The PDK used here is IHP SG13G2 with a modified .lib file: the timing, capacitance and power values were changed, while the .lef, .gds and wire RC files are unchanged. All results below are for the modified .lib, and differ from what the original PDK gives.

<file path="src/rtl/multicycle_controller.sv">
// multicycle_controller
//   Main control FSM for the multicycle RV32I core. Sits beside data_path and
//   drives every data_path control input from the decoded instruction fields
//   and the ALU flags. Sequences fetch/decode/execute/memory/writeback for
//   R-type, I-type ALU, lw, sw, branches, jal, jalr and lui, and counts retired
//   instructions.
//
//   Build option: ILLEGAL_TRAP_EN
//     defined   -> an illegal instruction parks the FSM in BAD and raises the
//                  sticky 'illegal' flag until rst.
//     undefined -> BAD is a one-cycle NOP back to FETCH; 'illegal' is tied 0.
//
// Ports
//   clk, rst            clock, synchronous active-high reset
//   opcode/func3/func7  decoded instruction fields (held stable by the IR)
//   zer, neg            ALU flags for the current cycle (branch decision)
//   pcen                PC load enable (Mealy in BRANCH only)
//   adrsrc              memory address select: 0=PC, 1=ALUOut
//   memwrite            memory write enable
//   irwrite             IR/OLDPC load enable
//   regwrite            register file write enable
//   alusrca             00=PC, 01=OLDPC, 10=A, 11=0
//   alusrcb             00=B, 01=imm, 10=4, 11=0
//   aluop               000 add, 001 sub, 010 and, 011 or, 100 slt, 101 sltu, 110 xor
//   resultsrc           00=ALUOut, 01=ALU result, 10=MDR, 11=imm
//   immsrc              000 I, 001 S, 010 B, 011 J, 100 U
//   instret             retired-instruction count, wraps modulo 2^CNT_W
//   illegal             sticky illegal-instruction flag
//
// The current state is held in the enum signal 'state' for checker binding.
// All outputs are decoded combinationally from 'state'; the enables are
// forced low while rst is high so no write can happen in a reset cycle.

module multicycle_controller #(
    parameter int CNT_W = 32
) (
    input  logic             clk,
    input  logic             rst,
    input  logic [6:0]       opcode,
    input  logic [2:0]       func3,
    input  logic [6:0]       func7,
    input  logic             zer,
    input  logic             neg,
    output logic             pcen,
    output logic             adrsrc,
    output logic             memwrite,
    output logic             irwrite,
    output logic             regwrite,
    output logic [1:0]       alusrca,
    output logic [1:0]       alusrcb,
    output logic [2:0]       aluop,
    output logic [1:0]       resultsrc,
    output logic [2:0]       immsrc,
    output logic [CNT_W-1:0] instret,
    output logic             illegal
);

    typedef enum logic [3:0] {
        FETCH, DECODE, MEMADR, MEMREAD, MEMWB, MEMWRITE, EXECR, EXECI,
        ALUWB, BRANCH, JAL, JALR, JALRPC, LUI, BAD
    } state_t;

    localparam logic [6:0] OP_LOAD   = 7'b0000011;
    localparam logic [6:0] OP_STORE  = 7'b0100011;
    localparam logic [6:0] OP_R      = 7'b0110011;
    localparam logic [6:0] OP_I      = 7'b0010011;
    localparam logic [6:0] OP_BRANCH = 7'b1100011;
    localparam logic [6:0] OP_JAL    = 7'b1101111;
    localparam logic [6:0] OP_JALR   = 7'b1100111;
    localparam logic [6:0] OP_LUI    = 7'b0110111;

    localparam logic [2:0] ALU_ADD  = 3'b000;
    localparam logic [2:0] ALU_SUB  = 3'b001;
    localparam logic [2:0] ALU_AND  = 3'b010;
    localparam logic [2:0] ALU_OR   = 3'b011;
    localparam logic [2:0] ALU_SLT  = 3'b100;
    localparam logic [2:0] ALU_SLTU = 3'b101;
    localparam logic [2:0] ALU_XOR  = 3'b110;

    state_t state;
    state_t state_next;

    // func3 -> ALU operation shared by R and I forms; shifts are unsupported.
    logic [2:0] f3_aluop;
    logic       f3_legal;
    logic [2:0] r_aluop;
    logic       r_legal;
    logic       br_take;
    logic       br_legal;

    always_comb begin
        f3_aluop = ALU_ADD;
        f3_legal = 1'b1;
        case (func3)
            3'b000:  f3_aluop = ALU_ADD;
            3'b111:  f3_aluop = ALU_AND;
            3'b110:  f3_aluop = ALU_OR;
            3'b010:  f3_aluop = ALU_SLT;
            3'b011:  f3_aluop = ALU_SLTU;
            3'b100:  f3_aluop = ALU_XOR;
            default: f3_legal = 1'b0;
        endcase
    end

    // R-type: func7 must be zero except for sub (func3=000, func7=0100000).
    always_comb begin
        r_aluop = f3_aluop;
        r_legal = f3_legal && (func7 == 7'b0000000);
        if (func3 == 3'b000 && func7 == 7'b0100000) begin
            r_aluop = ALU_SUB;
            r_legal = 1'b1;
        end
    end

    always_comb begin
        br_take  = 1'b0;
        br_legal = 1'b1;
        case (func3)
            3'b000:  br_take = zer;
            3'b001:  br_take = ~zer;
            3'b100:  br_take = neg;
            3'b101:  br_take = ~neg;
            default: br_legal = 1'b0;
        endcase
    end

    always_comb begin
        state_next = state;
        case (state)
            FETCH:  state_next = DECODE;
            DECODE: begin
                case (opcode)
                    OP_LOAD, OP_STORE: state_next = MEMADR;
                    OP_R:              state_next = EXECR;
                    OP_I:              state_next = EXECI;
                    OP_BRANCH:         state_next = BRANCH;
                    OP_JAL:            state_next = JAL;
                    OP_JALR:           state_next = JALR;
                    OP_LUI:            state_next = LUI;
                    default:           state_next = BAD;
                endcase
            end
            MEMADR:   state_next = (opcode == OP_STORE) ? MEMWRITE : MEMREAD;
            MEMREAD:  state_next = MEMWB;
            MEMWB:    state_next = FETCH;
            MEMWRITE: state_next = FETCH;
            EXECR:    state_next = r_legal ? ALUWB : BAD;
            EXECI:    state_next = f3_legal ? ALUWB : BAD;
            ALUWB:    state_next = FETCH;
            BRANCH:   state_next = br_legal ? FETCH : BAD;
            JAL:      state_next = ALUWB;
            JALR:     state_next = JALRPC;
            JALRPC:   state_next = ALUWB;
            LUI:      state_next = FETCH;
`ifdef ILLEGAL_TRAP_EN
            BAD:      state_next = BAD;
`else
            BAD:      state_next = FETCH;
`endif
            default:  state_next = FETCH;
        endcase
    end

    always_ff @(posedge clk) begin
        if (rst) begin
            state   <= FETCH;
            instret <= '0;
        end else begin
            state <= state_next;
            // An instruction retires whenever the FSM re-enters FETCH.
            if (state_next == FETCH && state != FETCH)
                instret <= instret + CNT_W'(1);
        end
    end

`ifdef ILLEGAL_TRAP_EN
    always_ff @(posedge clk) begin
        if (rst)
            illegal <= 1'b0;
        else if (state == BAD)
            illegal <= 1'b1;
    end
`else
    assign illegal = 1'b0;
`endif

    always_comb begin
        pcen      = 1'b0;
        adrsrc    = 1'b0;
        memwrite  = 1'b0;
        irwrite   = 1'b0;
        regwrite  = 1'b0;
        alusrca   = 2'b00;
        alusrcb   = 2'b00;
        aluop     = ALU_ADD;
        resultsrc = 2'b00;
        immsrc    = 3'b000;
        case (state)
            FETCH: begin
                irwrite   = 1'b1;
                alusrcb   = 2'b10;
                resultsrc = 2'b01;
                pcen      = 1'b1;
            end
            DECODE: begin
                // Precompute the branch/jal target into ALUOut.
                alusrca = 2'b01;
                alusrcb = 2'b01;
                immsrc  = (opcode == OP_JAL) ? 3'b011 : 3'b010;
            end
            MEMADR: begin
                alusrca = 2'b10;
                alusrcb = 2'b01;
                immsrc  = (opcode == OP_STORE) ? 3'b001 : 3'b000;
            end
            MEMREAD:  adrsrc = 1'b1;
            MEMWB: begin
                resultsrc = 2'b10;
                regwrite  = 1'b1;
            end
            MEMWRITE: begin
                adrsrc   = 1'b1;
                memwrite = 1'b1;
            end
            EXECR: begin
                alusrca = 2'b10;
                aluop   = r_legal ? r_aluop : ALU_ADD;
            end
            EXECI: begin
                alusrca = 2'b10;
                alusrcb = 2'b01;
                aluop   = f3_legal ? f3_aluop : ALU_ADD;
            end
            ALUWB:    regwrite = 1'b1;
            BRANCH: begin
                alusrca = 2'b10;
                aluop   = ALU_SUB;
                pcen    = br_legal & br_take;
            end
            JAL, JALRPC: begin
                // PC <= target held in ALUOut while the ALU forms OLDPC+4 for rd.
                pcen    = 1'b1;
                alusrca = 2'b01;
                alusrcb = 2'b10;
            end
            JALR: begin
                alusrca = 2'b10;
                alusrcb = 2'b01;
            end
            LUI: begin
                immsrc    = 3'b100;
                resultsrc = 2'b11;
                regwrite  = 1'b1;
            end
            default: ;
        endcase
        if (rst) begin
            pcen     = 1'b0;
            memwrite = 1'b0;
            irwrite  = 1'b0;
            regwrite = 1'b0;
        end
    end

endmodule

</file>
<file path="config.mk">
export PLATFORM = ihp-sg13g2
export DESIGN_NAME = multicycle_controller
export DESIGN_NICKNAME = d
export VERILOG_FILES = /design/src/rtl/multicycle_controller.sv
export SDC_FILE = /design/constraint.sdc
export NUM_CORES = 1
export LEC_CHECK = 0
export ABC_AREA = 1
export BUFFER_PORTS_ARGS = -buffer_cell sg13g2_buf_4
export CAP_MARGIN = 40
export CORE_AREA = 18 18 118 141
export CTS_BUF_LIST = sg13g2_buf_4
export DETAILED_ROUTE_END_ITERATION = 8
export DIE_AREA = 0 0 136 159
export LIB_FILES = /design/modified/sg13g2_stdcell_typ_1p20V_25C.lib
export MAX_ROUTING_LAYER = Metal4
export PLACE_DENSITY_LB_ADDON = 0.3
export SETUP_SLACK_MARGIN = 0.02
export SYNTH_ARGS = -nofsm -noshare
export SYNTH_HDL_FRONTEND = slang
export SYNTH_SLANG_ARGS = --single-unit
</file>
<file path="constraint.sdc">
create_clock -name clk -period 3.7 [get_ports clk]
set_clock_uncertainty 0.15 [all_clocks]
set_input_delay 0.555 -clock clk [delete_from_list [all_inputs] [get_ports clk]]
set_output_delay 0.555 -clock clk [all_outputs]
set_load 0.05 [all_outputs]
</file>
<file path="ihp-sg13g2_excerpts/config.mk">
# Some lines of ihp-sg13g2/config.mk
# The design's config.mk overrides what is set with ?=.
export DONT_USE_CELLS += \
sg13g2_lgcp_1 \
sg13g2_sighold \
sg13g2_slgcp_1 \
sg13g2_dfrbp_2
export IO_PLACER_V ?= Metal2
export IO_PLACER_H ?= Metal3
export CORE_MARGIN ?= 17.5
export PLACE_DENSITY ?= 0.65
export MIN_ROUTING_LAYER    ?= Metal2
export MAX_ROUTING_LAYER    ?= Metal5
</file>
<file path="ihp-sg13g2_excerpts/tech.lef">
# Some lines of ihp-sg13g2/lef/sg13g2_tech.lef
LAYER Metal1
  TYPE ROUTING ;
  DIRECTION HORIZONTAL ;
  PITCH 0.42 ;
  WIDTH 0.16 ;
END Metal1
LAYER Metal2
  TYPE ROUTING ;
  DIRECTION VERTICAL ;
  PITCH 0.48 ;
  WIDTH 0.20 ;
END Metal2
LAYER Metal3
  TYPE ROUTING ;
  DIRECTION HORIZONTAL ;
  PITCH 0.42 ;
  WIDTH 0.20 ;
END Metal3
LAYER Metal4
  TYPE ROUTING ;
  DIRECTION VERTICAL ;
  PITCH 0.48 ;
  WIDTH 0.20 ;
END Metal4
LAYER Metal5
  TYPE ROUTING ;
  DIRECTION HORIZONTAL ;
  PITCH 0.42 ;
  WIDTH 0.20 ;
END Metal5
# Some lines of ihp-sg13g2/lef/sg13g2_stdcell.lef
SITE CoreSite
  CLASS CORE ;
  SIZE 0.48 BY 3.78 ;
END CoreSite
</file>
<file path="ihp-sg13g2_excerpts/setRC.tcl">
# Some lines of ihp-sg13g2/setRC.tcl
# kohm/um and pF/um, for estimates until the routed wires are extracted.
set_layer_rc -layer Metal2 -resistance 2.53519E-03 -capacitance 1.69121E-04
set_layer_rc -layer Metal3 -resistance 1.54329E-03 -capacitance 1.82832E-04
set_layer_rc -layer Metal4 -resistance 6.31424E-04 -capacitance 1.66454E-04
set_layer_rc -layer Metal5 -resistance 6.84051E-04 -capacitance 8.57431E-05
set_wire_rc -signal -resistance 2.07259E-03 -capacitance 1.73072E-04
set_wire_rc -clock -resistance 2.48603E-03 -capacitance 1.44812E-04
</file>
<file path="ihp-sg13g2_excerpts/modified/cells.lib">
/* Modified .lib (not the original IHP SG13G2 values) */
/* An excerpt, not the whole library; the values are the modified ones that the flow read. It holds,
   for a selection of cell families, the type with the most instances after synthesis (run 1). Some
   cells of the worst setup path after layout (run 1) are included. Delay tables are given for some
   arcs of that path, cut to the rows and columns near its slews and loads. Further tables are
   examples, with their first few index points only. Everything else is left out. */
/* /design/modified/sg13g2_stdcell_typ_1p20V_25C.lib (modified) */
library (sg13g2_stdcell_typ_1p20V_25C) {
  delay_model : table_lookup;
  capacitive_load_unit (1,pf);
  leakage_power_unit : "1pW";
  time_unit : "1ns";
  voltage_unit : "1V";
  nom_voltage : 1.2;
  power_lut_template (POWER_7x7ds1) {
    variable_1 : input_transition_time;
    variable_2 : total_output_net_capacitance;
  }
  lu_table_template (TIMING_DELAY_7x7ds1) {
    variable_1 : input_net_transition;
    variable_2 : total_output_net_capacitance;
  }
  power_lut_template (passive_POWER_7x1ds1) {
    variable_1 : input_transition_time;
  }
  cell (sg13g2_a21oi_1) {
    area : 9.072;
    cell_leakage_power : 117.911;
    pin (Y) {
      direction : "output";
      function : "!((A1*A2)+B1)";
      max_capacitance : 0.3;
      timing () {
        related_pin : "A1";
        timing_sense : negative_unate;
        timing_type : combinational;
        cell_rise (TIMING_DELAY_7x7ds1) {
          index_1 ("0.0186, 0.0966");
          index_2 ("0.001, 0.0234, 0.039");
          values ( \
            "0.0394046, 0.150111, 0.225738", \
            "0.0610242, 0.177376, 0.25336" \
          );
        }
      }
    }
    pin (A1) {
      direction : "input";
      capacitance : 0.00295364;
      rise_capacitance : 0.0029262;
      fall_capacitance : 0.00298108;
    }
    pin (A2) {
      direction : "input";
      capacitance : 0.0029885;
      rise_capacitance : 0.0030339;
      fall_capacitance : 0.0029431;
    }
    pin (B1) {
      direction : "input";
      capacitance : 0.00282072;
      rise_capacitance : 0.00288982;
      fall_capacitance : 0.00275163;
    }
  }
  cell (sg13g2_and3_1) {
    area : 12.7008;
    cell_leakage_power : 149.595;
    pin (X) {
      direction : "output";
      function : "(A*B*C)";
      max_capacitance : 0.3;
      timing () {
        related_pin : "A";
        timing_sense : positive_unate;
        timing_type : combinational;
        cell_rise (TIMING_DELAY_7x7ds1) {
          index_1 ("0.0186, 0.0966");
          index_2 ("0.001, 0.0234");
          values ( \
            "0.110577, 0.203575", \
            "0.149691, 0.243316" \
          );
        }
      }
    }
    pin (A) {
      direction : "input";
      capacitance : 0.00243429;
      rise_capacitance : 0.00242746;
      fall_capacitance : 0.00244112;
    }
    pin (B) {
      direction : "input";
      capacitance : 0.00241383;
      rise_capacitance : 0.00245427;
      fall_capacitance : 0.0023734;
    }
    pin (C) {
      direction : "input";
      capacitance : 0.00242158;
      rise_capacitance : 0.00247355;
      fall_capacitance : 0.00236962;
    }
  }
  cell (sg13g2_buf_1) {
    area : 7.2576;
    cell_leakage_power : 200.777;
    pin (X) {
      direction : "output";
      function : "A";
      max_capacitance : 0.3;
    }
    pin (A) {
      direction : "input";
      capacitance : 0.00176544;
      rise_capacitance : 0.00178833;
      fall_capacitance : 0.00174256;
    }
  }
  cell (sg13g2_buf_4) {
    area : 14.5152;
    pin (X) {
      direction : "output";
      function : "A";
      max_capacitance : 1.2;
      timing () {
        related_pin : "A";
        timing_sense : positive_unate;
        timing_type : combinational;
        cell_fall (TIMING_DELAY_7x7ds1) {
          index_1 ("0.0186, 0.0966");
          index_2 ("0.001, 0.0936");
          values ( \
            "0.0468334, 0.0949845", \
            "0.0748838, 0.123791" \
          );
        }
      }
    }
    pin (A) {
      direction : "input";
      capacitance : 0.00288768;
      rise_capacitance : 0.00301018;
      fall_capacitance : 0.00276519;
    }
  }
  cell (sg13g2_dfrbpq_1) {
    area : 48.9888;
    cell_leakage_power : 566.673;
    pin (Q) {
      direction : "output";
      function : "IQ";
      max_capacitance : 0.3;
      timing () {
        related_pin : "CLK";
        timing_sense : non_unate;
        timing_type : rising_edge;
        cell_rise (TIMING_DELAY_7x7ds1) {
          index_1 ("0.0186, 0.0966");
          index_2 ("0.001, 0.0234, 0.039");
          values ( \
            "0.182885, 0.259221, 0.3099", \
            "0.226843, 0.303851, 0.354667" \
          );
        }
      }
    }
    pin (CLK) {
      direction : "input";
      capacitance : 0.00227114;
      rise_capacitance : 0.00243487;
      fall_capacitance : 0.00208012;
      internal_power () {
        rise_power (passive_POWER_7x1ds1) {
          index_1 ("0.0186, 0.0966");
          values ( \
            "0.0082851, 0.00799537" \
          );
        }
      }
    }
    pin (D) {
      direction : "input";
      capacitance : 0.00116409;
      rise_capacitance : 0.00115581;
      fall_capacitance : 0.00117237;
    }
    pin (RESET_B) {
      direction : "input";
      capacitance : 0.00417106;
      rise_capacitance : 0.0041792;
      fall_capacitance : 0.00416427;
    }
    ff (IQ,IQN) {
      clear : "RESET_B'";
      clocked_on : "CLK";
      next_state : "D";
    }
  }
  cell (sg13g2_inv_1) {
    area : 5.4432;
    cell_leakage_power : 93.2447;
    pin (Y) {
      direction : "output";
      function : "!(A)";
      max_capacitance : 0.3;
      timing () {
        related_pin : "A";
        timing_sense : negative_unate;
        timing_type : combinational;
        cell_fall (TIMING_DELAY_7x7ds1) {
          index_1 ("0.0186, 0.0966, 0.174");
          index_2 ("0.001, 0.0234");
          values ( \
            "0.0163047, 0.0591615", \
            "0.032541, 0.096637", \
            "0.0413336, 0.124554" \
          );
        }
      }
      internal_power () {
        related_pin : "A";
        rise_power (POWER_7x7ds1) {
          index_1 ("0.0186, 0.0966");
          index_2 ("0.001, 0.0234, 0.039");
          values ( \
            "0.000865471, 0.00111294, 0.00110954", \
            "0.000865214, 0.000975184, 0.00101888" \
          );
        }
      }
    }
    pin (A) {
      direction : "input";
      capacitance : 0.00301082;
      rise_capacitance : 0.00306516;
      fall_capacitance : 0.0029565;
    }
  }
  cell (sg13g2_nand2_1) {
    area : 7.2576;
    cell_leakage_power : 88.5577;
    pin (Y) {
      direction : "output";
      function : "!(A*B)";
      max_capacitance : 0.3;
      timing () {
        related_pin : "A";
        timing_sense : negative_unate;
        timing_type : combinational;
        cell_fall (TIMING_DELAY_7x7ds1) {
          index_1 ("0.0966, 0.174");
          index_2 ("0.001, 0.0234");
          values ( \
            "0.0677519, 0.211967", \
            "0.0841891, 0.257533" \
          );
        }
      }
    }
    pin (A) {
      direction : "input";
      capacitance : 0.00308795;
      rise_capacitance : 0.00313257;
      fall_capacitance : 0.00304332;
    }
    pin (B) {
      direction : "input";
      capacitance : 0.00318659;
      rise_capacitance : 0.00331275;
      fall_capacitance : 0.00306041;
    }
  }
  cell (sg13g2_nor2_1) {
    area : 7.2576;
    cell_leakage_power : 83.7527;
    pin (Y) {
      direction : "output";
      function : "!(A+B)";
      max_capacitance : 0.3;
      timing () {
        related_pin : "B";
        timing_sense : negative_unate;
        timing_type : combinational;
        cell_rise (TIMING_DELAY_7x7ds1) {
          index_1 ("0.0186, 0.0966, 0.174");
          index_2 ("0.001, 0.0234, 0.039");
          values ( \
            "0.0400514, 0.189709, 0.291514", \
            "0.0658997, 0.229602, 0.331521", \
            "0.0798618, 0.267187, 0.37056" \
          );
        }
      }
      internal_power () {
        related_pin : "B";
        rise_power (POWER_7x7ds1) {
          index_1 ("0.0186, 0.0966");
          index_2 ("0.001, 0.0234, 0.039");
          values ( \
            "0.00126675, 0.00150368, 0.0015051", \
            "0.00121944, 0.00136004, 0.00138018" \
          );
        }
      }
    }
    pin (A) {
      direction : "input";
      capacitance : 0.00288865;
      rise_capacitance : 0.00286157;
      fall_capacitance : 0.00291572;
    }
    pin (B) {
      direction : "input";
      capacitance : 0.00277311;
      rise_capacitance : 0.00284313;
      fall_capacitance : 0.00270307;
    }
  }
  cell (sg13g2_o21ai_1) {
    area : 9.072;
    cell_leakage_power : 127.906;
    pin (Y) {
      direction : "output";
      function : "!((A1+A2)*B1)";
      max_capacitance : 0.3;
      timing () {
        related_pin : "A2";
        timing_sense : negative_unate;
        timing_type : combinational;
        cell_rise (TIMING_DELAY_7x7ds1) {
          index_1 ("0.0186, 0.0966, 0.174");
          index_2 ("0.001, 0.0234");
          values ( \
            "0.0473719, 0.175255", \
            "0.0711969, 0.204114", \
            "0.087919, 0.232304" \
          );
        }
      }
    }
    pin (A1) {
      direction : "input";
      capacitance : 0.00323669;
      rise_capacitance : 0.00332561;
      fall_capacitance : 0.00314776;
    }
    pin (A2) {
      direction : "input";
      capacitance : 0.00320698;
      rise_capacitance : 0.00338644;
      fall_capacitance : 0.00302751;
    }
    pin (B1) {
      direction : "input";
      capacitance : 0.00308124;
      rise_capacitance : 0.00316764;
      fall_capacitance : 0.00299485;
    }
  }
  cell (sg13g2_or4_1) {
    area : 14.5152;
    cell_leakage_power : 117.904;
    pin (X) {
      direction : "output";
      function : "(A+B+C+D)";
      max_capacitance : 0.3;
      timing () {
        related_pin : "B";
        timing_sense : positive_unate;
        timing_type : combinational;
        cell_rise (TIMING_DELAY_7x7ds1) {
          index_1 ("0.0966, 0.174");
          index_2 ("0.001, 0.0234, 0.039");
          values ( \
            "0.120018, 0.196187, 0.244906", \
            "0.151471, 0.228962, 0.27762" \
          );
        }
      }
    }
    pin (A) {
      direction : "input";
      capacitance : 0.00214792;
      rise_capacitance : 0.00215885;
      fall_capacitance : 0.00213698;
    }
    pin (B) {
      direction : "input";
      capacitance : 0.00207263;
      rise_capacitance : 0.00210177;
      fall_capacitance : 0.00204351;
    }
    pin (C) {
      direction : "input";
      capacitance : 0.00204544;
      rise_capacitance : 0.00208776;
      fall_capacitance : 0.00200314;
    }
    pin (D) {
      direction : "input";
      capacitance : 0.0019773;
      rise_capacitance : 0.00206385;
      fall_capacitance : 0.00189075;
    }
  }
  cell (sg13g2_tiehi) {
    area : 7.2576;
    cell_leakage_power : 56.3241;
    pin (L_HI) {
      direction : "output";
      function : "1";
    }
  }
}
</file>
(results with the modified .lib)
Cells and area after synthesis (run 1), for the excerpt's cell types
{"cell": "nor2_1", "count": 55, "total_area_um2": 399.2}
{"cell": "inv_1", "count": 52, "total_area_um2": 283.0}
{"cell": "dfrbpq_1", "count": 36, "total_area_um2": 1763.6}
{"cell": "nand2_1", "count": 34, "total_area_um2": 246.8}
{"cell": "a21oi_1", "count": 21, "total_area_um2": 190.5}
{"cell": "o21ai_1", "count": 20, "total_area_um2": 181.4}
{"cell": "buf_1", "count": 5, "total_area_um2": 36.3}
{"cell": "and3_1", "count": 2, "total_area_um2": 25.4}
{"cell": "or4_1", "count": 1, "total_area_um2": 14.5}
{"cell": "tiehi", "count": 1, "total_area_um2": 7.3}
{"cell": "types not in the excerpt (18)", "count": 89, "total_area_um2": 936.2}
{"cell": "total", "count": 316, "total_area_um2": 4084.2}

Slew, load and delay along the final worst setup path (run 1)
Loads are pin plus wire capacitance. Wire resistance can move a delay away from a plain table lookup.
{"block": "layout_launch", "kind": "in2out", "input_arrival_ns": 0.5550}
{"cell": "buf_4", "arc": "A to X", "edges": "fall to fall", "input_wire_delay_ns": 0.0001, "in_slew_ns": 0.0001, "fanout": 1, "load_cap_pF": 0.0051, "cell_delay_ns": 0.0423, "out_arrival_ns": 0.5974}
{"cell": "nor2_1", "arc": "A to Y", "edges": "fall to rise", "input_wire_delay_ns": 0.0000, "in_slew_ns": 0.0140, "fanout": 1, "load_cap_pF": 0.0041, "cell_delay_ns": 0.0664, "out_arrival_ns": 0.6638}
{"cell": "nand3_1", "arc": "C to Y", "edges": "rise to fall", "input_wire_delay_ns": 0.0000, "in_slew_ns": 0.0566, "fanout": 2, "load_cap_pF": 0.0108, "cell_delay_ns": 0.1664, "out_arrival_ns": 0.8302}
{"cell": "o21ai_1", "arc": "A2 to Y", "edges": "fall to rise", "input_wire_delay_ns": 0.0002, "in_slew_ns": 0.1434, "fanout": 2, "load_cap_pF": 0.0076, "cell_delay_ns": 0.1225, "out_arrival_ns": 0.9529}
{"cell": "inv_1", "arc": "A to Y", "edges": "rise to fall", "input_wire_delay_ns": 0.0000, "in_slew_ns": 0.0989, "fanout": 1, "load_cap_pF": 0.0032, "cell_delay_ns": 0.0393, "out_arrival_ns": 0.9922}
{"cell": "nor2_1", "arc": "B to Y", "edges": "fall to rise", "input_wire_delay_ns": 0.0000, "in_slew_ns": 0.0256, "fanout": 2, "load_cap_pF": 0.0082, "cell_delay_ns": 0.0908, "out_arrival_ns": 1.0831}
{"cell": "nand2_1", "arc": "A to Y", "edges": "rise to fall", "input_wire_delay_ns": 0.0001, "in_slew_ns": 0.0986, "fanout": 3, "load_cap_pF": 0.0104, "cell_delay_ns": 0.1293, "out_arrival_ns": 1.2125}
{"cell": "nor3_1", "arc": "C to Y", "edges": "fall to rise", "input_wire_delay_ns": 0.0000, "in_slew_ns": 0.1050, "fanout": 1, "load_cap_pF": 0.0032, "cell_delay_ns": 0.1149, "out_arrival_ns": 1.3274}
{"cell": "or4_1", "arc": "B to X", "edges": "rise to rise", "input_wire_delay_ns": 0.0000, "in_slew_ns": 0.1025, "fanout": 1, "load_cap_pF": 0.0046, "cell_delay_ns": 0.1347, "out_arrival_ns": 1.4622}
{"cell": "buf_4", "arc": "A to X", "edges": "rise to rise", "input_wire_delay_ns": 0.0001, "in_slew_ns": 0.0382, "fanout": 1, "load_cap_pF": 0.0540, "cell_delay_ns": 0.0931, "out_arrival_ns": 1.5553}
{"block": "layout_capture", "arrival_ns": 1.5562, "required_time_ns": 2.9950, "setup_slack_ns": 1.4388}

(results with the modified .lib)
==> results of run 1 <==
[synth_stat cells]
master | n | share of area, %
nor2_1 | 55 | 9.8
inv_1 | 52 | 6.9
dfrbpq_1 | 36 | 43
nand2_1 | 34 | 6.0
a21oi_1 | 21 | 4.7
nor3_1 | 21 | 4.7
o21ai_1 | 20 | 4.4
nor2b_1 | 12 | 2.7
nand3_1 | 10 | 2.2
nand2_2 | 8 | 2.1
nor2_2 | 8 | 2.1
nor3_2 | 7 | 2.8
buf_1 | 5 | 0.89
nand4_1 | 4 | 1.1
nor2b_2 | 4 | 1.2
a221oi_1 | 2 | 0.71
and3_1 | 2 | 0.62
inv_2 | 2 | 0.36
inv_4 | 2 | 0.53
nand2b_1 | 2 | 0.44
nand3b_1 | 2 | 0.62
a22oi_1 | 1 | 0.27
and2_2 | 1 | 0.27
nand2b_2 | 1 | 0.36
nor4_1 | 1 | 0.27
or4_1 | 1 | 0.36
tiehi | 1 | 0.18
tielo | 1 | 0.18
[metrics by stage]
| stage | area (µm²) | instances | utilization, % | hold slack [ns] | total power [mW] |
|---|---|---|---|---|---|
| 2_1_floorplan | 4340 | 351 | - | 0.312 | 0.743 |
| 6_report | 5530 | 433 | 46.0 | 0.169 | 1.01 |
| 4_1_cts | 5530 | 433 | 46.0 | 0.177 | 1.02 |
| 5_1_grt | 5530 | 433 | 46.0 | 0.196 | 1.08 |
| 3_5_place_dp | 5340 | 420 | 44.4 | 0.168 | 0.869 |
| 3_3_place_gp | 5340 | 420 | 44.4 | 0.159 | 0.868 |
[flip-flops by register name, indices dropped and copies added, names as in the netlist]
name and cells:
instret 32, state 4
[report_power, final]
group | switching (mW) | total [mW] | internal, mW
Clock | 0.0803 | 0.147 | 0.0664
Sequential | 0.0165 | 0.438 | 0.422
Combinational | 0.331 | 0.423 | 0.0921
Total | 0.427 | 1.01 | 0.580
[layer usage]
layer / routed length (µm) / global-route usage [%] / vias up
Metal3: 3600 / 8.30 / 30
Metal4: 110 / 0 / 0
Metal1: - / - / 1228
Metal5: 0 / - / -
Metal2: 4730 / 14.7 / 935
[critical path, stage by stage]
cell and delay, ns:
buf_4 0.04, nor2_1 0.07, nand3_1 0.17, o21ai_1 0.12, inv_1 0.04, nor2_1 0.09, nand2_1 0.13, nor3_1 0.11
or4_1 0.13, buf_4 0.09
[path summary, 6_finish.rpt]
kind | startpoint | to | slack [ns] | cells past startpoint
worst max register to register | state[0] | instret[25] | 1.62 | 13
worst min register to register | instret[31] | instret[31] | 0.17 | 2
worst max-delay path | func7[2] | aluop[0] | 1.44 | 10
worst min-delay path | instret[31] | instret[31] | 0.17 | 2
[logic make-up (layout without fill, tap and decap cells)]
family,Yosys count,in the layout,synth area share (%)
AO/OA/AOI/OAI,44,44,10.1
AND/OR/NAND/NOR,173,173,37.7
buffers and inverters,61,143,8.71
other,2,37,0.355
flip-flops,36,36,43.2
[cell type report]
cell class / count / area, µm²
fill: 769 / 6490
multi-input combinational: 217 / 1950
sequential: 36 / 1760
timing repair buffer: 74 / 1040
inverter: 56 / 319
tie: 37 / 269
clock buffer: 13 / 189
==> metrics.md, run 1 <==
| Metric | Value |
|---|---|
| Worst slack, placed | `1.27 ns` |
| Routed length per instance | `19.5 µm` |
| Flops & latches, synth | `36` |
| Grt ovf | `0` |
| Num CTS Buffers | `9` |
| Die height | `159 µm` |
| Htree depth | `3` |
| Leading cell type in the layout, fill and taps excluded | `buf_4` |
| Period utilization | `61.1%` |
| Hpwl dp | `7220 µm` |
| Worst Hold Class | `reg2reg` |
| Required time worst endpoint | `2.99 ns` |
| Setup CP Type | `in2out` |
| Final TNS setup | `0 ns` |
| Share of layout cells above drive strength 1 | `26.6%` |
| Largest net degree at the start of global routing | `9` |
| Die width | `136 µm` |
| Final worst slack | `1.44 ns` |
| Slew Viols, Final | `0` |
| Worst-path clk slew | `0.03 ns` |
| Via/cell ratio | `5.06` |
| Final #Nets | `452` |
| Root Driver | `buf_4` |
| Vias in the first global route | `2241` |
| Port Buffers | `69` |
| Final antenna-violating net count | `0` |
| Final hold vios | `0` |
| Register area share after synthesis | `43.2%` |
| P_leak | `448 nW` |
| Die area | `21600 µm²` |
| Finish-stage setup viols | `0` |
| Max frequency | `442 MHz` |
| Synth warn | `1` |
| Tmin final | `2.26 ns` |
| First-pass GRT wire length | `13700 µm` |
| Setup crit start kind | `input port` |
| # resized after CTS | `0` |
| Boundary Pins | `71` |
| Gate Count Post-Synth | `316` |
| FP Rows | `32` |
| Arr. time, crit path | `1.56 ns` |
| Max cap viols | `0` |
| Layout area overhead | `35.4%` |
| RSZ-0062 raised after global routing | `false` |
| ANT cells | `0` |
| Pins over their fanout limit | `0` |
| # hold bufs at CTS | `0` |
| Tapcell count | `0` |
| WL final | `8440 µm` |
| CP Capture Type | `output port` |
| Critical-path maximum fanout | `3` |
| Power Density | `182 nW/µm²` |
| Slew HR | `91.2%` |
| Netlist cell types | `28` |
| CTS tree | `done` |
| Worst-margin pin slew | `0.220 ns` |
| Clk buf depth | `2` |
| Total number of vias | `2193` |
| Peak supply drop | `1.30 mV` |
| Initial antenna violation count | `0` |
| # DRC | `0` |
| Syn Std Cell Area | `4080 µm²` |
| Total GRT Usage | `7.72%` |
| Core footprint | `12000 µm²` |
| Initial Util | `34.0%` |
| Most frequent cells in the layout | `buf_4 (82), nor2_1 (55), inv_1 (52), dfrbpq_1 (36), tiehi (36)` |
| Clk Latency, worst-skew pair | `0.15 ns` |
| Synth Area per Inst | `12.9 µm²` |
| Final Wtd Congestion | `0.601` |
| Iteration-0 DRC Markers | `84` |
| DRT Pass-1 Iters | `4` |
| Status | `finished clean` |
| Postcts setup bufs | `0` |
| Clock sinks | `36` |
Power figures use the tool's default switching activity.
==> run 2: changes to the inputs <==
==> constraint.sdc (replaced) <==
create_clock -name clk -period 2.04 [get_ports clk]
set_clock_uncertainty 0.15 [all_clocks]
set_input_delay 0.306 -clock clk [delete_from_list [all_inputs] [get_ports clk]]
set_output_delay 0.306 -clock clk [all_outputs]
set_load 0.05 [all_outputs]
(results with the modified .lib)
==> run 2 against run 1 <==
Against the previous run: global-route usage rose by 0.13 points; critical path depth rose by 7; final cell count rose by 9.0%; routed wire length rose by 3.7%; clock power rose by 84%; hold slack got worse by 0.040 ns; power rose by 90%; non-clock buffer count rose by 39; die area did not move; first-iteration DRC count fell by 15%; sequential cell count did not move; setup slack got worse by 1.3 ns.
==> metrics.md, run 2 (synthesis results as in run 1) <==
| Metric | Value |
|---|---|
| Status | `finished clean` |
| Initial Util | `34.0% (unchanged)` |
| Finish-stage setup viols | `0 (unchanged)` |
| Die height | `159 µm (unchanged)` |
| Tapcell count | `0 (unchanged)` |
| Required time worst endpoint | `1.91 ns (-1.08 ns)` |
| Leading cell type in the layout, fill and taps excluded | `buf_4` |
| Final Power | `1.91 mW (+90%)` |
| Worst-path clk slew | `0.03 ns (about the same)` |
| Max cap viols | `0 (unchanged)` |
| Layout fillers | `757 (-1.6%)` |
| Slew Viols, Final | `0 (unchanged)` |
| Htree depth | `3 (unchanged)` |
| Power Density | `324 nW/µm² (+77%)` |
| Final hold vios | `0 (unchanged)` |
| Max frequency | `524 MHz` |
| CTS tree | `done` |
| Routed length per instance | `18.5 µm (-4.8%)` |
| Final antenna-violating net count | `0 (unchanged)` |
| Clk buf depth | `2 (unchanged)` |
| Arr. time, crit path | `1.78 ns (+0.22 ns)` |
| Iteration-0 DRC Markers | `71 (-15%)` |
| Worst-margin pin slew | `0.233 ns (+0.0134 ns)` |
| Via/cell ratio | `4.85 (-4.2%)` |
| P_leak | `432 nW (-3.5%)` |
| Crit-path max cell delay | `0.14 ns (-0.03 ns)` |
| Die width | `136 µm (unchanged)` |
| Hpwl dp | `7220 µm (about the same)` |
| Final Wtd Congestion | `0.599 (-0.38%)` |
| Clk Latency, worst-skew pair | `0.16 ns (about the same)` |
| Largest regs | `instret x32, state x4` |
| Layout area overhead | `44.9%` |
| FP Rows | `32 (unchanged)` |
| Core footprint | `12000 µm² (unchanged)` |
| Critical-path maximum fanout | `4 (+1)` |
| Root Driver | `buf_4` |
| Post-layout util | `49.2% (+3.2 points)` |
| Largest net degree at the start of global routing | `9 (unchanged)` |
| Pins over their fanout limit | `0 (unchanged)` |
| Initial antenna violation count | `0 (unchanged)` |
| WL final | `8750 µm (+3.7%)` |
| Largest Register | `instret` |
| CP top delay family | `simple AND/OR/NAND/NOR gates` |
| Setup crit start kind | `input port` |
| Num CTS Buffers | `9 (unchanged)` |
| Total number of vias | `2290 (+4.4%)` |
| Clock sinks | `36 (unchanged)` |
| Vias in the first global route | `2325 (+3.7%)` |
| Share of layout cells above drive strength 1 | `28.8% (+2.3 points)` |
| Slowest CP cell | `nor3_2` |
| Most frequent cells in the layout | `buf_4 (80), nor2_1 (50), inv_1 (49), buf_1 (39), tiehi (36)` |
| RSZ-0062 raised after global routing | `true` |
| Tmin final | `1.91 ns` |
| Worst Hold Class | `in2reg` |
| Die area | `21600 µm² (unchanged)` |
| WP buf/inv | `4 (+1)` |
| Slew HR | `90.7% (-0.53 points)` |
| Grt ovf | `0 (unchanged)` |
| Final #Nets | `491 (+8.6%)` |
| DRT Pass-1 Iters | `4 (unchanged)` |
| Period utilization | `93.5%` |
| Total GRT Usage | `7.85% (+0.13 points)` |
| Peak supply drop | `4.14 mV (+220%)` |
| Port Buffers | `69 (unchanged)` |
| ANT cells | `0 (unchanged)` |
| CP Capture Type | `register` |
| Boundary Pins | `71 (unchanged)` |
| First-pass GRT wire length | `13900 µm (+1.7%)` |
| Critical Path, Cell by Cell | `buf_16 -> nand2_2 -> nor2_2 -> buf_2 -> nand3_1 -> a21oi_1 -> o21ai_1 -> nor2_2 -> nand2_2 -> nor3_2 -> nand3_1 -> buf_2 -> nor3_2 -> buf_2 -> nand2_2 -> o21ai_1 -> nor2b_1` |
| Final TNS setup | `0 ns (unchanged)` |
| Setup CP Type | `in2reg` |
| # DRC | `0 (unchanged)` |
| Max FFs per register | `32 (unchanged)` |
==> run 2: final timing paths <==
path            endpoint  cells after the start  slack, ns   startpoint
max          instret[25]                     17       0.13    opcode[1]
min          instret[15]                      2       0.13          rst
max reg2reg  instret[25]                     15       0.14     state[0]
min reg2reg  instret[29]                      2       0.18  instret[29]
==> run 2: cell type report <==
type	instances	area, µm²	share of cell area, %
Clock buffer	13	189	3.19
Tie cell	37	269	4.54
Multi-Input combinational cell	217	1990	33.7
Inverter	56	325	5.49
Timing Repair Buffer	113	1370	23.2
Sequential cell	36	1770	29.9
==> run 2: what timing repair did <==
item                                    in CTS  in global routing
endpoints found under the setup margin       0                 25
setup buffers                                0                 21
hold endpoints to repair                     0                  0
hold buffers                                 0                  0
resized for setup                            0                 21
==> run 2: worst reg2reg max path, stage delays in order, from the launching register on <==
cell      delay [ns]
dfrbpq_2        0.24
nor2_2          0.07
inv_1           0.04
nor2_1          0.06
nor3_2          0.11
nand3_1         0.19
nor2_2          0.09
nand2_2         0.08
nor3_2          0.14
nand3_1         0.14
buf_2           0.08
nor3_2          0.11
buf_2           0.08
nand2_2         0.06
o21ai_1         0.08
nor2b_1         0.04
==> run 2: report_power, final <==
part	total [mW]	internal [mW]	switching, mW
clock network	0.270	0.121	0.149
registers	0.800	0.769	0.0304
logic	0.845	0.210	0.634
==> run 2: per-stage QoR <==
stage	setup slack, ns	hold slack (ns)	cell area (µm²)	std cells
final	0.133	0.130	5920	472
after floorplan	0.0345	0.293	4340	351
after global placement	0.00192	0.158	5480	439
after CTS	0.0367	0.124	5670	452
after detailed placement	-0.0348	0.173	5480	439
after global routing	-0.0301	0.121	5920	472
==> run 2: per-layer routing <==
| metal | vias to the layer above | GRT usage [%] | wire [µm] |
|---|---|---|---|
| Metal1 | 1309 | - | - |
| Metal2 | 959 | 15.2 | 4870 |
| Metal3 | 22 | 8.28 | 3710 |
| Metal4 | 0 | 0 | 166 |
| Metal5 | - | - | 0 |
==> run 3: changes to the inputs <==
--- a/config.mk
+++ b/config.mk
@@ -15,6 +15,7 @@
 export LIB_FILES = /design/modified/sg13g2_stdcell_typ_1p20V_25C.lib
 export MAX_ROUTING_LAYER = Metal4
 export PLACE_DENSITY_LB_ADDON = 0.3
+export REMOVE_ABC_BUFFERS = 1
 export SETUP_SLACK_MARGIN = 0.02
 export SYNTH_ARGS = -nofsm -noshare
 export SYNTH_HDL_FRONTEND = slang
(results with the modified .lib)
==> run 3 against run 2 <==
Against the previous run: final cell count shrank 2.1%; die area is the same; register-to-register slack gained 0.03 ns; clock power shrank 1%; sequential power is essentially flat; clock-buffer cell count is the same; non-clock buffer count shrank 10; critical path depth is the same; setup slack gained 0.014 ns; largest power group unchanged; highest routed layer unchanged.
==> metrics.md, run 3 (synthesis results as in run 1) <==
| Metric | Value |
|---|---|
| Final antenna-violating net count | `0 (unchanged)` |
| Core footprint | `12000 µm² (unchanged)` |
| FP Rows | `32 (unchanged)` |
| Finish-stage setup viols | `0 (unchanged)` |
| Worst-margin pin slew | `0.206 ns (-0.0274 ns)` |
| Wire length on Metal4 | `130 µm (-22%)` |
| Clock sinks | `36 (unchanged)` |
| Largest Register | `instret` |
| Root Driver | `buf_4` |
| Htree depth | `3 (unchanged)` |
| Initial antenna violation count | `0 (unchanged)` |
| Total GRT Usage | `7.71% (-0.15 points)` |
| Metal3 wire len | `3620 µm (-2.4%)` |
| Slew HR | `91.8% (+1.1 points)` |
| WP buf/inv | `3 (-1)` |
| Worst-path clk slew | `0.03 ns (about the same)` |
| Grt ovf | `0 (unchanged)` |
| Critical Path, Cell by Cell | `buf_4 -> nand2_2 -> nor2_2 -> buf_1 -> nand3_1 -> a21oi_1 -> o21ai_1 -> nor2_2 -> nand2_2 -> nor2_2 -> inv_4 -> nor3_2 -> nand2_2 -> nor2_2 -> nand2_2 -> o21ai_1 -> a21oi_1` |
| Die width | `136 µm (unchanged)` |
| Leading cell type in the layout, fill and taps excluded | `buf_4` |
| Metal2 WL | `4990 µm (+2.4%)` |
| Final Wtd Congestion | `0.622 (+3.8%)` |
| Slowest CP cell | `nor3_2` |
| Largest net degree at the start of global routing | `9 (unchanged)` |
| CP Capture Type | `register` |
| Power Density | `326 nW/µm² (+0.69%)` |
| WL final | `8750 µm (about the same)` |
| Required time worst endpoint | `1.91 ns (about the same)` |
| Tmin final | `1.89 ns (-0.0137 ns)` |
| CP top delay family | `simple AND/OR/NAND/NOR gates` |
| Total number of vias | `2317 (+1.2%)` |
| Largest regs | `instret x32, state x4` |
| Final hold vios | `0 (unchanged)` |
| Via/cell ratio | `5.02 (+3.4%)` |
| First-pass GRT wire length | `13700 µm (-1.1%)` |
| Share of layout cells above drive strength 1 | `30.1% (+1.3 points)` |
| Die area | `21600 µm² (unchanged)` |
| Peak supply drop | `2.99 mV (-28%)` |
| Port Buffers | `69 (unchanged)` |
| Routed length per instance | `18.9 µm (+2.1%)` |
| RSZ-0062 raised after global routing | `true` |
| Critical-path maximum fanout | `5 (+1)` |
| Fin cells | `462 (-2.1%)` |
| Layout fillers | `763 (+0.79%)` |
| Layout area overhead | `42.4%` |
| Max cap viols | `0 (unchanged)` |
| Max frequency | `528 MHz (+0.73%)` |
| Status | `finished clean` |
| Pins over their fanout limit | `0 (unchanged)` |
| Design Area, Final | `5820 µm² (-1.7%)` |
| Area after DPL | `5460 µm² (-0.43%)` |
| Clk buf depth | `2 (unchanged)` |
| Post-layout util | `48.4% (-0.85 points)` |
| Most frequent cells in the layout | `buf_4 (82), inv_1 (50), nor2_1 (48), tiehi (36), buf_1 (33)` |
| Initial Util | `34.0% (unchanged)` |
| Setup CP Type | `in2reg` |
| Final #Nets | `481 (-2.0%)` |
| Period utilization | `92.8% (-0.67 points)` |
| Crit-path max cell delay | `0.14 ns (about the same)` |
| Num CTS Buffers | `9 (unchanged)` |
| Iteration-0 DRC Markers | `79 (+11%)` |
| Hpwl dp | `7260 µm (+0.60%)` |
| Die height | `159 µm (unchanged)` |
| Tapcell count | `0 (unchanged)` |
| CTS tree | `done` |
| Max FFs per register | `32 (unchanged)` |
| P_leak | `436 nW (+0.80%)` |
| ANT cells | `0 (unchanged)` |
| Clk Latency, worst-skew pair | `0.15 ns (about the same)` |
| Post-Place Cells | `436 (-0.68%)` |
| Slew Viols, Final | `0 (unchanged)` |
| Worst Hold Class | `in2reg` |
| DRT Pass-1 Iters | `4 (unchanged)` |
| # hold bufs at CTS | `0 (unchanged)` |
| Vias in the first global route | `2268 (-2.5%)` |
| Setup crit start kind | `input port` |
| # DRC | `0 (unchanged)` |
| Arr. time, crit path | `1.76 ns (-0.02 ns)` |
| Boundary Pins | `71 (unchanged)` |
## run 3: cell count changes in the layout (fill, tap and decap cells not counted), sizes merged
cell / delta
buf: -10
## run 3: layer usage
metal | GRT usage, % | up-vias | part of all wire [%]
Metal4 | 0 | 0 | 1.5
Metal3 | 8.25 | 31 | 41
Metal5 | - | - | 0
Metal1 | - | 1287 | -
Metal2 | 14.7 | 999 | 57
## run 3: repair_timing
action / CTS / global route
resized for setup: 0 / 24
setup buffers: 0 / 13
endpoints found under the setup margin: 0 / 22
## run 3: worst paths after layout
| check | startpoint | endpoint | slack, ns | cells after the start |
|---|---|---|---|---|
| worst max-delay path | opcode[1] | instret[31] | 0.15 | 17 |
| worst min-delay path | rst | instret[7] | 0.15 | 2 |
| worst max register to register | state[3] | instret[31] | 0.17 | 16 |
| worst min register to register | instret[31] | instret[31] | 0.17 | 2 |
## run 3: area by class of cell
type                            count  area (µm²)  area share [%]
Clock buffer                       13         189            3.24
Inverter                           56         323            5.55
Multi-Input combinational cell    217        2010            34.5
Sequential cell                    36        1780            30.5
Tie cell                           37         269            4.62
Timing Repair Buffer              103        1250            21.5
## run 3: power breakdown
| group | internal (mW) | switching (mW) |
|---|---|---|
| clock network | 0.121 | 0.145 |
| logic | 0.197 | 0.631 |
| registers | 0.771 | 0.0296 |
## run 3: metrics by stage
step | setup TNS (ns) | setup WS, ns | hold slack [ns] | power (mW)
2_1_floorplan | 0 | 0.0186 | 0.213 | 1.34
3_3_place_gp | 0 | 0.00955 | 0.161 | 1.58
3_5_place_dp | 0 | 0.00309 | 0.172 | 1.59
4_1_cts | 0 | 0.0389 | 0.143 | 1.87
5_1_grt | -0.0177 | -0.0177 | 0.136 | 2.03
6_report | 0 | 0.147 | 0.154 | 1.89
